==> src/rtl/jk_bank_sequencer.sv <==
// Round-robin command sequencer that drives a bank of JK flip-flops.
// Each command becomes per-bit J/K drive vectors. COUNT steps read the
// bank's Q outputs back to build the increment toggle mask.
module jk_bank_sequencer #(
   parameter int unsigned WIDTH = 8
) (
   input  logic             clk,
   input  logic             reset,
   input  logic             req0_valid,
   input  logic [2:0]       req0_op,
   input  logic [WIDTH-1:0] req0_data,
   output logic             req0_ready,
   input  logic             req1_valid,
   input  logic [2:0]       req1_op,
   input  logic [WIDTH-1:0] req1_data,
   output logic             req1_ready,
   input  logic [WIDTH-1:0] q_in,
   output logic [WIDTH-1:0] jk_j,
   output logic [WIDTH-1:0] jk_k,
   output logic             busy,
   output logic             done,
   output logic             grant_id
);

   localparam logic [1:0] ST_IDLE   = 2'd0;
   localparam logic [1:0] ST_DRIVE  = 2'd1;
   localparam logic [1:0] ST_SETTLE = 2'd2;

   localparam logic [2:0] OP_CLEAR  = 3'd1;
   localparam logic [2:0] OP_SET    = 3'd2;
   localparam logic [2:0] OP_LOAD   = 3'd3;
   localparam logic [2:0] OP_TOGGLE = 3'd4;
   localparam logic [2:0] OP_COUNT  = 3'd5;

   logic [1:0]       state_q, state_d;
   logic [WIDTH-1:0] j_q, j_d;
   logic [WIDTH-1:0] k_q, k_d;
   logic [WIDTH-1:0] cnt_q, cnt_d;
   logic             busy_q, busy_d;
   logic             done_q, done_d;
   logic             gid_q, gid_d;
   logic             last_q, last_d;

   logic             grant0_c, grant1_c;
   logic [2:0]       sel_op_c;
   logic [WIDTH-1:0] sel_data_c;
   logic [WIDTH-1:0] q_mask_c;
   logic [WIDTH-1:0] sel_mask_c;

   // Toggle mask of a binary increment: bit i flips when all lower bits are one.
   function automatic logic [WIDTH-1:0] inc_mask(input logic [WIDTH-1:0] q);
      logic [WIDTH-1:0] m;
      m[0] = 1'b1;
      for (int unsigned i = 1; i < WIDTH; i++) begin
         m[i] = m[i-1] & q[i-1];
      end
      return m;
   endfunction

   // Round-robin arbitration: on contention the requester not served last wins.
   always_comb begin
      grant0_c   = req0_valid & (~req1_valid | last_q);
      grant1_c   = req1_valid & ~grant0_c;
      sel_op_c   = grant1_c ? req1_op   : req0_op;
      sel_data_c = grant1_c ? req1_data : req0_data;
      q_mask_c   = inc_mask(q_in);
      sel_mask_c = q_mask_c;
   end

   assign req0_ready = (state_q == ST_IDLE) & grant0_c;
   assign req1_ready = (state_q == ST_IDLE) & grant1_c;

   // Next-state, drive pattern and step counter.
   always_comb begin
      state_d = state_q;
      j_d     = '0;
      k_d     = '0;
      cnt_d   = cnt_q;
      done_d  = 1'b0;
      gid_d   = gid_q;
      last_d  = last_q;
      case (state_q)
         ST_IDLE: begin
            if (grant0_c | grant1_c) begin
               gid_d  = grant1_c;
               last_d = grant1_c;
               cnt_d  = (sel_op_c == OP_COUNT) ? sel_data_c : WIDTH'(1);
               if ((sel_op_c == OP_COUNT) && (sel_data_c == '0)) begin
                  // Zero-step count completes without ever driving the bank.
                  state_d = ST_SETTLE;
                  done_d  = 1'b1;
               end else begin
                  state_d = ST_DRIVE;
                  case (sel_op_c)
                     OP_CLEAR:  begin j_d = '0;         k_d = '1;          end
                     OP_SET:    begin j_d = '1;         k_d = '0;          end
                     OP_LOAD:   begin j_d = sel_data_c; k_d = ~sel_data_c; end
                     OP_TOGGLE: begin j_d = sel_data_c; k_d = sel_data_c;  end
                     OP_COUNT:  begin j_d = sel_mask_c; k_d = sel_mask_c;  end
                     default:   begin j_d = '0;         k_d = '0;          end
                  endcase
               end
            end
         end
         ST_DRIVE: begin
            state_d = ST_SETTLE;
            cnt_d   = cnt_q - WIDTH'(1);
            done_d  = (cnt_q == WIDTH'(1));
         end
         ST_SETTLE: begin
            if (cnt_q == '0) begin
               state_d = ST_IDLE;
            end else begin
               state_d = ST_DRIVE;
               j_d     = q_mask_c;
               k_d     = q_mask_c;
            end
         end
         default: state_d = ST_IDLE;
      endcase
      busy_d = (state_d != ST_IDLE);
   end

   // State and output registers with synchronous active-low reset.
   always_ff @(posedge clk) begin
      if (!reset) begin
         state_q <= ST_IDLE;
         j_q     <= '0;
         k_q     <= '0;
         cnt_q   <= '0;
         busy_q  <= 1'b0;
         done_q  <= 1'b0;
         gid_q   <= 1'b0;
         last_q  <= 1'b1;
      end else begin
         state_q <= state_d;
         j_q     <= j_d;
         k_q     <= k_d;
         cnt_q   <= cnt_d;
         busy_q  <= busy_d;
         done_q  <= done_d;
         gid_q   <= gid_d;
         last_q  <= last_d;
      end
   end

   assign jk_j     = j_q;
   assign jk_k     = k_q;
   assign busy     = busy_q;
   assign done     = done_q;
   assign grant_id = gid_q;

endmodule

==> config.mk <==
export PLATFORM = asap7
export DESIGN_NAME = jk_bank_sequencer
export DESIGN_NICKNAME = d
export VERILOG_FILES = /design/src/rtl/jk_bank_sequencer.sv
export SDC_FILE = /design/constraint.sdc
export NUM_CORES = 1
export LEC_CHECK = 0
export BUFFER_PORTS_ARGS = -buffer_cell BUFx3_ASAP7_75t_R
export CAP_MARGIN = 5
export CORE_MARGIN = 1
export CORE_UTILIZATION = 50
export CORNER = BC
export CTS_CLUSTER_SIZE = 20
export DETAILED_ROUTE_END_ITERATION = 10
export PLACE_DENSITY = 0.79
export SETUP_SLACK_MARGIN = 5.0
export SLEW_MARGIN = 20
export SYNTH_ARGS = -nofsm -noshare
export SYNTH_HDL_FRONTEND = slang
export SYNTH_SLANG_ARGS = --single-unit
==> constraint.sdc <==
# times in ps, capacitances in fF
create_clock -name clk -period 229 [get_ports clk]
set_clock_uncertainty 15 [all_clocks]
set_input_delay 45.8 -clock clk [delete_from_list [all_inputs] [get_ports clk]]
set_output_delay 45.8 -clock clk [all_outputs]
set_load 1 [all_outputs]
Word level (Yosys, flattened, before mapping)
Cells that the tools add are included.
W data, S select, Z words.
{"block": "word_totals", "memories": 0, "latchBits": 0, "ff_bits": 30, "output_inout_bits": 21, "ram_bits": 0, "rom_bits": 0, "elab_cells": 63}
{"block": "op_classes", "n_shift": 0, "div": 0, "addsub": 1, "eq_ne": 9, "n_lt_le_gt_ge": 0, "bitwise_logic": 15, "n_reduce_logical": 9, "mul": 0, "mux": 21}
{"cell": "$mux W8", "n": 8}
{"cell": "$pmux W8 S2", "n": 3}
{"cell": "$pmux W8 S4", "n": 1}
{"cell": "$pmux W8 S3", "n": 1}
{"cell": "$logic_not A8 Y1", "n": 2}
{"cell": "$and A1 B1 Y1", "n": 10}
{"cell": "$eq A8 B1 Y1 const B", "n": 1}
{"cell": "$not A8 Y8", "n": 1}
{"cell": "$sub A8 B1 Y8 const B", "n": 1}
{"cell": "$eq A3 B2 Y1 const B", "n": 2}
{"cell": "$eq A3 B3 Y1 const B", "n": 2}
{"cell": "$pmux W2 S3", "n": 1}
{"cell": "$mux W2", "n": 2}
{"cell": "$reduce_and A2 Y1", "n": 2}
{"cell": "$reduce_bool A2 Y1", "n": 2}
{"cell": "$eq A3 B1 Y1 const B", "n": 1}
{"cell": "$mux W1", "n": 3}
{"cell": "$mux W3", "n": 1}
{"cell": "$eq A2 B1 Y1 const B", "n": 1}
{"cell": "$eq A2 B2 Y1 const B", "n": 1}
{"cell": "$logic_not A2 Y1", "n": 1}
{"cell": "$ne A2 B1 Y1 const B", "n": 1}
{"cell": "$not A1 Y1", "n": 2}
{"cell": "$or A1 B1 Y1", "n": 2}
{"cell": "other kinds (3)", "n": 3}

Logic depth before layout (Yosys ltp)
Gate-level depths: netlist (run 1).
{"block": "depth", "ltp_word": 12, "mapped_depth": 9}

Worst setup path before layout (run 1)
No wires, ideal clock.
{"block": "synth_path", "path_type": "register -> register", "startpoint": "reg cnt_q[0]", "endpoint": "reg k_q[4], in the netlist jk_k[4]", "arrival_ps": 227.0, "setup_ps": 10.1, "path_slack_ps": -23.1, "stages_incl_launch_ff": 8, "path_cell_list": "DFFHQNx1 -> AND3x2 -> AND2x4 -> AND4x2 -> AOI211x1 -> AND3x2 -> OR3x1 -> OA211x2"}
{"block": "synth_via", "elab_chain_cells": 3}
{"element": "start, declared", "line_no": "38", "source": "logic [WIDTH-1:0] cnt_q, cnt_d;"}
{"element": "start signal, assigned", "line_no": "139", "source": "cnt_q <= cnt_d;"}
{"element": "$logic_not A8 Y1", "line_no": "111", "source": "if (cnt_q == '0) begin"}
{"element": "$mux W8", "line_no": "111"}
{"element": "$pmux W8 S2", "line_no": "82", "source": "case (state_q)"}
{"element": "end signal, assigned", "line_no": "138", "source": "k_q <= k_d;"}
{"element": "end, declared", "line_no": "37", "source": "logic [WIDTH-1:0] k_q, k_d;"}
No other way between the ends.
A chain may end at the register's enable or synchronous reset.

Worst setup path after layout (run 1)
{"block": "layout_path", "startpoint": "reg last_q", "endpoint": "reg j_q[7], in the netlist jk_j[7]"}
{"block": "layout_via", "elab_chain_cells": 11}
{"element": "start, declared", "line_no": "42", "source": "logic last_q, last_d;"}
{"element": "start signal, assigned", "line_no": "143", "source": "last_q <= last_d;"}
{"element": "$or A1 B1 Y1 (*)", "line_no": "62", "source": "grant0_c = req0_valid & (~req1_valid | last_q);"}
{"element": "$and A1 B1 Y1 (*)", "line_no": "62"}
{"element": "$not A1 Y1", "line_no": "63", "source": "grant1_c = req1_valid & ~grant0_c;"}
{"element": "$and A1 B1 Y1", "line_no": "63"}
{"element": "$mux W3", "line_no": "64", "source": "sel_op_c = grant1_c ? req1_op : req0_op;"}
{"element": "$eq A3 B3 Y1 / $eq A3 B2 Y1 (equally long branches)", "line_no": "94", "source": "case (sel_op_c)"}
{"element": "$reduce_or A2 Y1 (no line)"}
{"element": "$pmux W8 S3", "line_no": "94"}
{"element": "$mux W8", "line_no": "88", "source": "if ((sel_op_c == OP_COUNT) && (sel_data_c == '0)) begin"}
{"element": "$mux W8 (*)", "line_no": "84", "source": "if (grant0_c | grant1_c) begin"}
{"element": "$pmux W8 S2 (*)", "line_no": "82"}
{"element": "end signal, assigned", "line_no": "137", "source": "j_q <= j_d;"}
{"element": "end, declared", "line_no": "36", "source": "logic [WIDTH-1:0] j_q, j_d;"}
Every way passes the cells marked *; elsewhere a longest branch is shown, timed or not.

==> results by group, run 1 <==
Global route
  – Vias in the first global route: 2551
  – Pin count of the biggest net entering global routing: 19
  – GRT Max-Usage Layer: M2
  – First-pass GRT wire length: 1141 microns
  – GR Layer Usage M3: 16.98%
  – M4 Track Usage GR: 3.995%
  – GRT M2 Usage: 20.47%
  – All-Layer GR Usage: 8.923%
  – Gr ovfl total: 0

Power and ir drop
  – Pwr Density: 16700 nW/um^2
  – Max VDD drop: 0.003892 V
  – Gate power share: 44.2%
  – Switching Share: 30.40%
  – Cell Int Power: 0.4817 mW
  – Pleak: 28.53 nW
  – Switch Pwr: 0.2104 mW
  – Seq pwr share: 33.5%
  – Clk pwr share: 22.4%

Floorplan
  – Ports: 55
  – Chip height: 9.827 microns
  – Starting Density: 52.11%
  – Die X-Extent: 9.827 microns
  – Die area: 96.57 sq um
  – Area of the core: 58.79 sq um
  – Row Count: 28

CTS
  – Longest Clk Path Bufs: 2
  – Hold buffer count at CTS: 0
  – TritonCTS clock tree: built
  – CTS clk-pin slew, worst paths: 22 ps
  – Htree depth: 2
  – CTS buffer count: 5
  – Later-pin clock latency in the skew report: 37 ps
  – Clock root buffer: BUFx2
  – Sink Count: 30

Setup path
  – Critical Path Source Type: flip-flop
  – CP max FO: 6
  – CP Data Required Time: 242 ps
  – Crit end category: flip-flop
  – Worst Path Class, Setup: reg -> reg
  – Arr. time, crit path: 237 ps
  – Worst R2R Setup Slack: 5 ps
  – Crit path launch: last_q
  – R2r endpoint: jk_j[7]
  – Worst Reg-to-Reg Cells: 8
  – Worst r2r src: last_q

Hold path
  – Worst Hold Class: in -> reg
  – Worst hold endpoint: jk_j[5]
  – Hold Path Origin: q_in[4]
  – Hold path depth: 2

Cells and area
  – NumNets Final: 384
  – Most frequent cells in the layout: BUFx3, OA21x2, DFFHQNx1, INVx1, AND2x2
  – Post-Layout Inst Area: 41.44 sq um
  – Final core utilization: 70.49%
  – Fill count: 327
  – Ratio of cells with drive above 1 in the final layout: 57.71%
  – Commonest non-fill, non-tap cell in the layout: BUFx3
  – Area Growth Syn to Fin: 35.27%
  – ANT cells: 0

Drt
  – Final ANT Viol Nets: 0
  – Post-detailed-route wirelength per cell: 1.724 microns
  – Post-Route WL: 700 microns
  – Remaining DRCs: 0
  – Drt pass-1 iters: 4
  – Routed vias: 2840
  – Initial DRC count: 68
  – Via-per-instance ratio: 6.995

Synthesis
  – Syn nets: 292
  – Ys Warns: 1
  – Yosys top cell area share: 28.56%
  – Synthesized flop and latch total: 30
  – Post-synthesis sequential area ratio: 28.56%
  – Syn Area/Cell: 0.1187 sq um
  – Gate Count Post-Synth: 258
  – Post-synth top flop: DFFHQNx1
  – Netlist Area Pre-Place: 30.63 sq um
  – Cell variety after synth: 32
  – Dominant cells by area after synthesis: DFFHQNx1, OA21x2, AO21x1
  – Cell type with the largest total area after synthesis: DFFHQNx1
  – Post-synthesis async set-or-reset flop share: 0%

Placement
  – Final Wtd Congestion: 0.5613
  – HPWL after DPL: 555.5 microns
  – Area post-placement: 40.08 sq um
  – Port bufs: 53

Timing
  – Setup-failing EPs final: 0
  – Upper clock frequency limit: 4459 MHz
  – Worst-margin pin slew: 50.92 ps
  – Slew headroom: 84.09%
  – RSZ-0062 raised after global routing: yes
  – TNS Setup: 0 ps
  – Tmin final: 224.3 ps
  – Pins Over Slew Limit: 0
  – Fin. Hold Viols: 0
  – Worst hold margin: 9.299 ps
  – Period Utilization, post-route: 97.94%

Status
  – Outcome: finished, final reports clean

Flow run
  – Max cap viols: 0
-- logic make-up (layout without fill, tap and decap cells) --
family,Yosys count,count (layout),synth area share (%)
compound gates,112,112,40.41
simple gates,70,70,21.13
xor+xnor,2,2,1.047
flops,30,30,28.56
buf+inv,44,136,8.853
-- synthesized netlist by cell type (5+ instances only) --
cell      instances
BUFx2            10
OA211x2          14
AOI21x1           9
OA21x2           35
AO32x1           15
DFFHQNx1         30
AND2x2           20
INVx1            26
NOR2x1            5
AO21x1           22
AO22x1            5
NAND2x1           5
AND4x1            5
AND3x1           16
-- state kept, by name (all words and copies together), names as in the netlist --
signal,count
busy,1
state_q,2
cnt_q,8
last_q,1
done,1
grant_id,1
jk_k,8
jk_j,8
-- metrics by stage --
stage               setup WS [ps]  power, mW  cells
floorplan                  -19.67     0.4502    258
global placement           -11.65     0.5340    396
detailed placement         -13.21     0.5358    396
CTS                         4.949     0.6874    405
global route              0.01169     0.7092    406
finish                      4.729     0.6921    406
-- routing by layer --
metal  vias up  wire length (microns)
M2        1485                    266
M3         189                    330
M6           0                      0
M1        1140                      -
M4          26                     84
M5           0                     20
M7           -                      0
-- timing repair --
item / in CTS / in global routing
setup buffers: 2 / 1
pin swaps: 4 / 13
hold endpoints to repair: 0 / 0
resized for setup: 2 / 6
endpoints found under the setup margin: 7 / 19
-- final cells by class --
cell class	count	area (sq um)	area share, %
inverter	27	1.283	3.096
tap	56	1.633	3.941
timing repair buffer	102	9.273	22.38
multi-input combinational	184	19.67	47.47
clock buffer	7	0.8311	2.006
sequential	30	8.748	21.11
-- worst max path at each step --
stage | cells past startpoint | slack, ps | end
3_5_place_dp | 9 | -13 | jk_k[1]
3_3_place_gp | 9 | -12 | jk_k[1]
5_1_grt | 8 | 0.01 | jk_j[7]
2_1_floorplan | 7 | -20 | jk_k[4]
4_1_cts | 9 | 5 | jk_j[3]
6_report | 8 | 5 | jk_j[7]
-- worst max-delay path: stages (launching register included) --
cell      delay, ps
DFFHQNx1         41
BUFx3            18
OA211x2          24
AO21x2           22
BUFx6f           15
XNOR2x2          22
AND3x4           24
AND2x4           15
AO32x1           18
-- power by group through the flow --
stage / Sequential (mW) / Clock, mW / Combinational, mW
final: 0.232 / 0.155 / 0.306
after CTS: 0.231 / 0.156 / 0.300
after global placement: 0.240 / 0 / 0.294
after detailed placement: 0.240 / 0 / 0.296
after global routing: 0.232 / 0.161 / 0.316
after floorplan: 0.241 / 0 / 0.209
Note: power is estimated with default switching activity, not from simulation.
==> run 2, diff against run 1 <==
--- a/config.mk
+++ b/config.mk
@@ -13,6 +13,7 @@
 export CTS_CLUSTER_SIZE = 20
 export DETAILED_ROUTE_END_ITERATION = 10
 export PLACE_DENSITY = 0.79
+export RECOVER_POWER = 25
 export SETUP_SLACK_MARGIN = 5.0
 export SLEW_MARGIN = 20
 export SYNTH_ARGS = -nofsm -noshare
==> constraint.sdc (replaced) <==
# times in ps, capacitances in fF
create_clock -name clk -period 229 [get_ports clk]
set_clock_uncertainty 15 [all_clocks]
set_input_delay 45.8 -clock clk [delete_from_list [all_inputs] [get_ports clk]]
set_output_delay 45.8 -clock clk [all_outputs]
set_load 5 [all_outputs]
==> run 2 against run 1 <==
Compared with the run above:
- setup slack worse by 0.35 ps
- total power up 2.1%
- cell count grew 0.25%
- highest routed layer unchanged
- clock power about the same
- global-route usage is the same
- die area did not move
- core utilization increased by 0.099 points
- largest power group unchanged
- critical path depth unchanged
- design area is 0.14% higher
- sequential power about the same
- count of clock-buffer cells in the layout unchanged
==> results by group, run 2 (synthesis results as in run 1) <==
Placement
  – Port bufs: 53
  – Pre-CTS setup slack: -13.21 ps
  – HPWL after DPL: 555.5 microns
  – Final Wtd Congestion: 0.5613

Cells and area
  – Fill count: 326
  – NumNets Final: 385
  – Ratio of cells with drive above 1 in the final layout: 57.83%
  – Area Growth Syn to Fin: 35.46%
  – Commonest non-fill, non-tap cell in the layout: BUFx3
  – Most frequent cells in the layout: BUFx3, OA21x2, DFFHQNx1, INVx1, AND2x2
  – ANT cells: 0

Timing
  – RSZ-0062 raised after global routing: yes
  – Period Utilization, post-route: 98.09%
  – Pins Over Slew Limit: 0
  – Worst-margin pin slew: 51.25 ps
  – Slew headroom: 83.99%
  – Final WS setup: 4.380 ps
  – Upper clock frequency limit: 4452 MHz
  – Fin. Hold Viols: 0
  – Worst hold margin: 9.318 ps
  – Setup-failing EPs final: 0
  – Tmin final: 224.6 ps

Floorplan
  – Ports: 55
  – Area of the core: 58.79 sq um
  – Row Count: 28
  – Die area: 96.57 sq um
  – Die X-Extent: 9.827 microns
  – Starting Density: 52.11%
  – Chip height: 9.827 microns

Hold path
  – Hold Path Origin: q_in[4]
  – Worst hold endpoint: jk_j[5]
  – Worst Hold Class: in -> reg
  – Hold path depth: 2

Drt
  – Final ANT Viol Nets: 0
  – Remaining DRCs: 0
  – Via-per-instance ratio: 7.005
  – Post-Route WL: 705 microns
  – Initial DRC count: 59
  – Drt pass-1 iters: 4
  – M2 wire length: 269 microns
  – WL M3: 327 microns
  – Post-detailed-route wirelength per cell: 1.732 microns
  – Routed vias: 2851
  – M4 Wirelength: 89 microns

Global route
  – First-pass GRT wire length: 1141 microns
  – Vias in the first global route: 2550
  – All-Layer GR Usage: 8.923%
  – Pin count of the biggest net entering global routing: 19
  – Gr ovfl total: 0

Setup path
  – CP Data Required Time: 242 ps
  – Worst Path Class, Setup: reg -> reg
  – CP max-delay cell: DFFHQNx1
  – Crit end category: flip-flop
  – Arr. time, crit path: 237 ps
  – Worst R2R Setup Slack: 4 ps
  – Crit-path cells: BUFx3, OA211x2, AO21x2, BUFx6f, XNOR2x2, AND3x4, AND2x4, AO32x1
  – CP max FO: 6
  – Worst r2r src: last_q
  – Worst Path Buf+Inv: 2
  – Worst Reg-to-Reg Cells: 8
  – R2r endpoint: jk_j[7]
  – Critical Path Source Type: flip-flop
  – Cell family with most CP delay: compound AO/OA/AOI/OAI gates
  – Max incr delay on CP: 41 ps

Power and ir drop
  – Pwr Density: 17020 nW/um^2
  – Max VDD drop: 0.003928 V
  – Final Total Pwr: 0.7064 mW
  – Pleak: 28.50 nW

CTS
  – Later-pin clock latency in the skew report: 36 ps
  – CTS buffer count: 5
  – CTS clk-pin slew, worst paths: 22 ps
  – Htree depth: 2
  – Hold buffer count at CTS: 0
  – Sink Count: 30
  – Clock root buffer: BUFx2
  – TritonCTS clock tree: built
  – Longest Clk Path Bufs: 2

Status
  – Outcome: finished, final reports clean

Flow run
  – Max cap viols: 0
==> run 2: changes by cell type in the layout (fill, tap and decap cells not counted) <==
cell | previous run | this run
BUFx3 | 96 | 90
BUFx6f | 6 | 7
BUFx2 | 5 | 11
==> run 2: final cells by class <==
type                            instances  area (sq um)  area share, %
Sequential cell                        30         8.748          21.08
Timing Repair Buffer                  103         9.331          22.49
Tap cell                               56         1.633          3.935
Multi-Input combinational cell        184         19.67          47.40
Inverter                               27         1.283          3.092
Clock buffer                            7        0.8311          2.003
==> run 2: worst register-to-register path: cells and delay by family (launching register included) <==
kind / cells / stage delay (ps)
AOI/OAI and AO/OA: 3 / 64
and+or+nand+nor: 2 / 40
xor gates and xnor gates: 1 / 22
DFF: 1 / 41
buffers and inverters: 2 / 33
==> run 2: report_power, final <==
group | leakage, nW | switching [mW] | internal (mW) | total, mW
logic | 22.9 | 0.148 | 0.173 | 0.320
clock network | 0.674 | 0.0666 | 0.0881 | 0.155
registers | 4.88 | 0.00943 | 0.222 | 0.232
==> run 2: what timing repair did <==
item / CTS / global route
endpoints found under the setup margin: 8 / 20
pin swaps: 4 / 14
setup buffers: 2 / 2
gates resized for setup: 3 / 8
==> run 2: how the worst max path moves through the flow <==
| stage | from | end | depth (start not counted) |
|---|---|---|---|
| floorplan | cnt_q[1] | jk_k[4] | 7 |
| global placement | req0_valid | jk_k[1] | 9 |
| detailed placement | req0_valid | jk_k[1] | 9 |
| CTS | last_q | req1_ready | 5 |
| global route | last_q | req1_ready | 5 |
| finish | last_q | jk_j[7] | 8 |
==> run 2: routing by layer <==
metal | share of wire (%) | global-route usage [%]
M2 | 38 | 20.51
M3 | 46 | 16.94
M5 | 2.7 | 2.125
M4 | 13 | 3.995
M6 | 0 | 0
M7 | 0 | 0
==> run 2: metrics by stage <==
step | setup TNS (ps) | instances | util, % | instance area (sq um)
2_1_floorplan | -59.38 | 258 | - | 31.26
5_1_grt | -0.007924 | 407 | 70.59 | 41.49
6_report | 0 | 407 | 70.59 | 41.49
3_5_place_dp | -216.0 | 396 | 68.18 | 40.08
3_3_place_gp | -179.3 | 396 | 68.18 | 40.08
4_1_cts | 0 | 405 | 70.14 | 41.23
==> run 3, diff against run 2 <==
--- a/config.mk
+++ b/config.mk
@@ -12,7 +12,8 @@
 export CORNER = BC
 export CTS_CLUSTER_SIZE = 20
 export DETAILED_ROUTE_END_ITERATION = 10
-export PLACE_DENSITY = 0.79
+export GPL_ROUTABILITY_DRIVEN = 0
+export PLACE_DENSITY_LB_ADDON = 0.05
 export RECOVER_POWER = 25
 export SETUP_SLACK_MARGIN = 5.0
 export SLEW_MARGIN = 20
==> run 3 against run 2 <==
Compared with the run above:
- the flow now finishes with violations (setup timing)
- worst hold slack lost 3.2 ps
- cell count increased by 2.2%
- flip-flop and latch count is the same
- global-route usage increased by 0.46 points
- setup slack lost 5.1 ps
- fmax down 2.2%
- sequential share of layout area is 0.62 points lower
- total power increased by 8.5%
- die area stayed put
- largest power group unchanged
==> results by group, run 3 (synthesis results as in run 1) <==
Power and ir drop
  – Seq pwr share: 30.2%
  – Cell Int Power: 0.5285 mW
  – Gate power share: 43.0%
  – Switching Share: 31.04%
  – Pwr Density: 17930 nW/um^2
  – Clk pwr share: 26.8%
  – Pleak: 29.80 nW
  – Max VDD drop: 0.004201 V
  – Switch Pwr: 0.2379 mW
  – Final Total Pwr: 0.7664 mW

Setup path
  – Crit path launch: cnt_q[2]
  – Critical Path Source Type: flip-flop
  – Worst Path Class, Setup: reg -> reg
  – Crit end category: flip-flop
  – CP Data Required Time: 254 ps
  – Arr. time, crit path: 254 ps
  – CP max FO: 6
  – Worst r2r src: cnt_q[2]

Flow run
  – Max cap viols: 0

Global route
  – First-pass GRT wire length: 1182 microns
  – Pin count of the biggest net entering global routing: 19
  – All-Layer GR Usage: 9.379%
  – GR Layer Usage M3: 19.63%
  – GRT M2 Usage: 19.42%
  – M4 Track Usage GR: 3.329%
  – Gr ovfl total: 0
  – Vias in the first global route: 2664
  – GRT Max-Usage Layer: M3

Floorplan
  – Ports: 55
  – Area of the core: 58.79 sq um
  – Chip height: 9.827 microns
  – Die area: 96.57 sq um
  – Starting Density: 52.11%
  – Row Count: 28
  – Die X-Extent: 9.827 microns

Cells and area
  – Commonest non-fill, non-tap cell in the layout: BUFx3
  – Ratio of cells with drive above 1 in the final layout: 58.61%
  – Area Growth Syn to Fin: 39.55%
  – Post-Layout Inst Area: 42.75 sq um
  – NumNets Final: 393
  – Most frequent cells in the layout: BUFx3, OA21x2, DFFHQNx1, INVx1, AO21x1
  – ANT cells: 0
  – Post-route insts no fill: 416
  – Final core utilization: 72.72%

Status
  – Outcome: finished with violations
  – Failing checks: setup timing

CTS
  – Longest Clk Path Bufs: 2
  – Later-pin clock latency in the skew report: 39 ps
  – TritonCTS clock tree: built
  – Sink Count: 30
  – Clock root buffer: BUFx2
  – CTS buffer count: 5
  – CTS clk-pin slew, worst paths: 25 ps
  – Htree depth: 2

Placement
  – Area post-placement: 40.40 sq um
  – HPWL after DPL: 571 microns
  – Port bufs: 53
  – Pre-CTS setup slack: -15.63 ps
  – Dpl cells: 401

Timing
  – Upper clock frequency limit: 4353 MHz
  – RSZ-0062 raised after global routing: yes
  – TNS Setup: -1.423 ps
  – Period Utilization, post-route: 100.3%
  – Pins Over Slew Limit: 0
  – Slew headroom: 82.56%
  – Setup-failing EPs final: 3
  – Worst-margin pin slew: 55.81 ps
  – Fin. Hold Viols: 0
  – Final WS setup: -0.7020 ps
  – Worst hold margin: 6.160 ps
  – Tmin final: 229.7 ps

Hold path
  – Worst Hold Class: in -> reg
  – Hold Path Origin: q_in[4]

Drt
  – Initial DRC count: 76
  – Final ANT Viol Nets: 0
  – M2 wire length: 272 microns
  – Post-Route WL: 723 microns
  – Remaining DRCs: 0
  – Drt pass-1 iters: 4
  – Post-detailed-route wirelength per cell: 1.738 microns
  – Routed vias: 2855
  – M4 Wirelength: 63 microns
  – WL M3: 361 microns
  – Via-per-instance ratio: 6.863
-- run 3: worst paths after layout --
path	slack, ps	endpoint	cells past startpoint
setup reg to reg	-0.7	jk_k[5]	8
hold reg to reg	38	grant_id	2
hold / removal	6	jk_j[5]	2
setup / recovery	-0.7	jk_k[5]	8
-- run 3: cell type report --
cell class | count | area (sq um)
Clock buffer | 8 | 1.152
Fill cell | 342 | 16.04
Inverter | 27 | 1.283
Multi-Input combinational cell | 184 | 19.86
Sequential cell | 30 | 8.748
Tap cell | 56 | 1.633
Timing Repair Buffer | 111 | 10.07
-- run 3: critical path: stages, from the launching register on --
cell and delay (ps):
DFFHQNx1 42, AND3x2 24, AND2x4 15, AND4x2 30, AOI211x1 32, AND3x2 24, BUFx3 15, AND2x2 15
OA21x2 16
-- run 3: power groups by stage --
stage / Sequential, mW / Clock, mW / Combinational (mW)
after global placement: 0.240 / 0 / 0.311
after global routing: 0.233 / 0.212 / 0.341
after floorplan: 0.241 / 0 / 0.223
final: 0.232 / 0.205 / 0.330
after detailed placement: 0.240 / 0 / 0.312
after CTS: 0.232 / 0.206 / 0.320
-- run 3: what timing repair did --
item | in CTS | in global routing
hold endpoints to repair | 0 | 0
hold buffers | 0 | 0
gates resized for setup | 2 | 12
setup endpoints to repair | 7 | 25
pin swaps | 4 | 17
cloned | 0 | 0
setup buffers | 4 | 4
-- run 3: routing by layer --
metal | vias up | part of all wire [%]
M4 | 35 | 8.7
M2 | 1486 | 38
M6 | 0 | 0
M3 | 175 | 50
M5 | 0 | 3.5
M1 | 1159 | -
M7 | - | 0
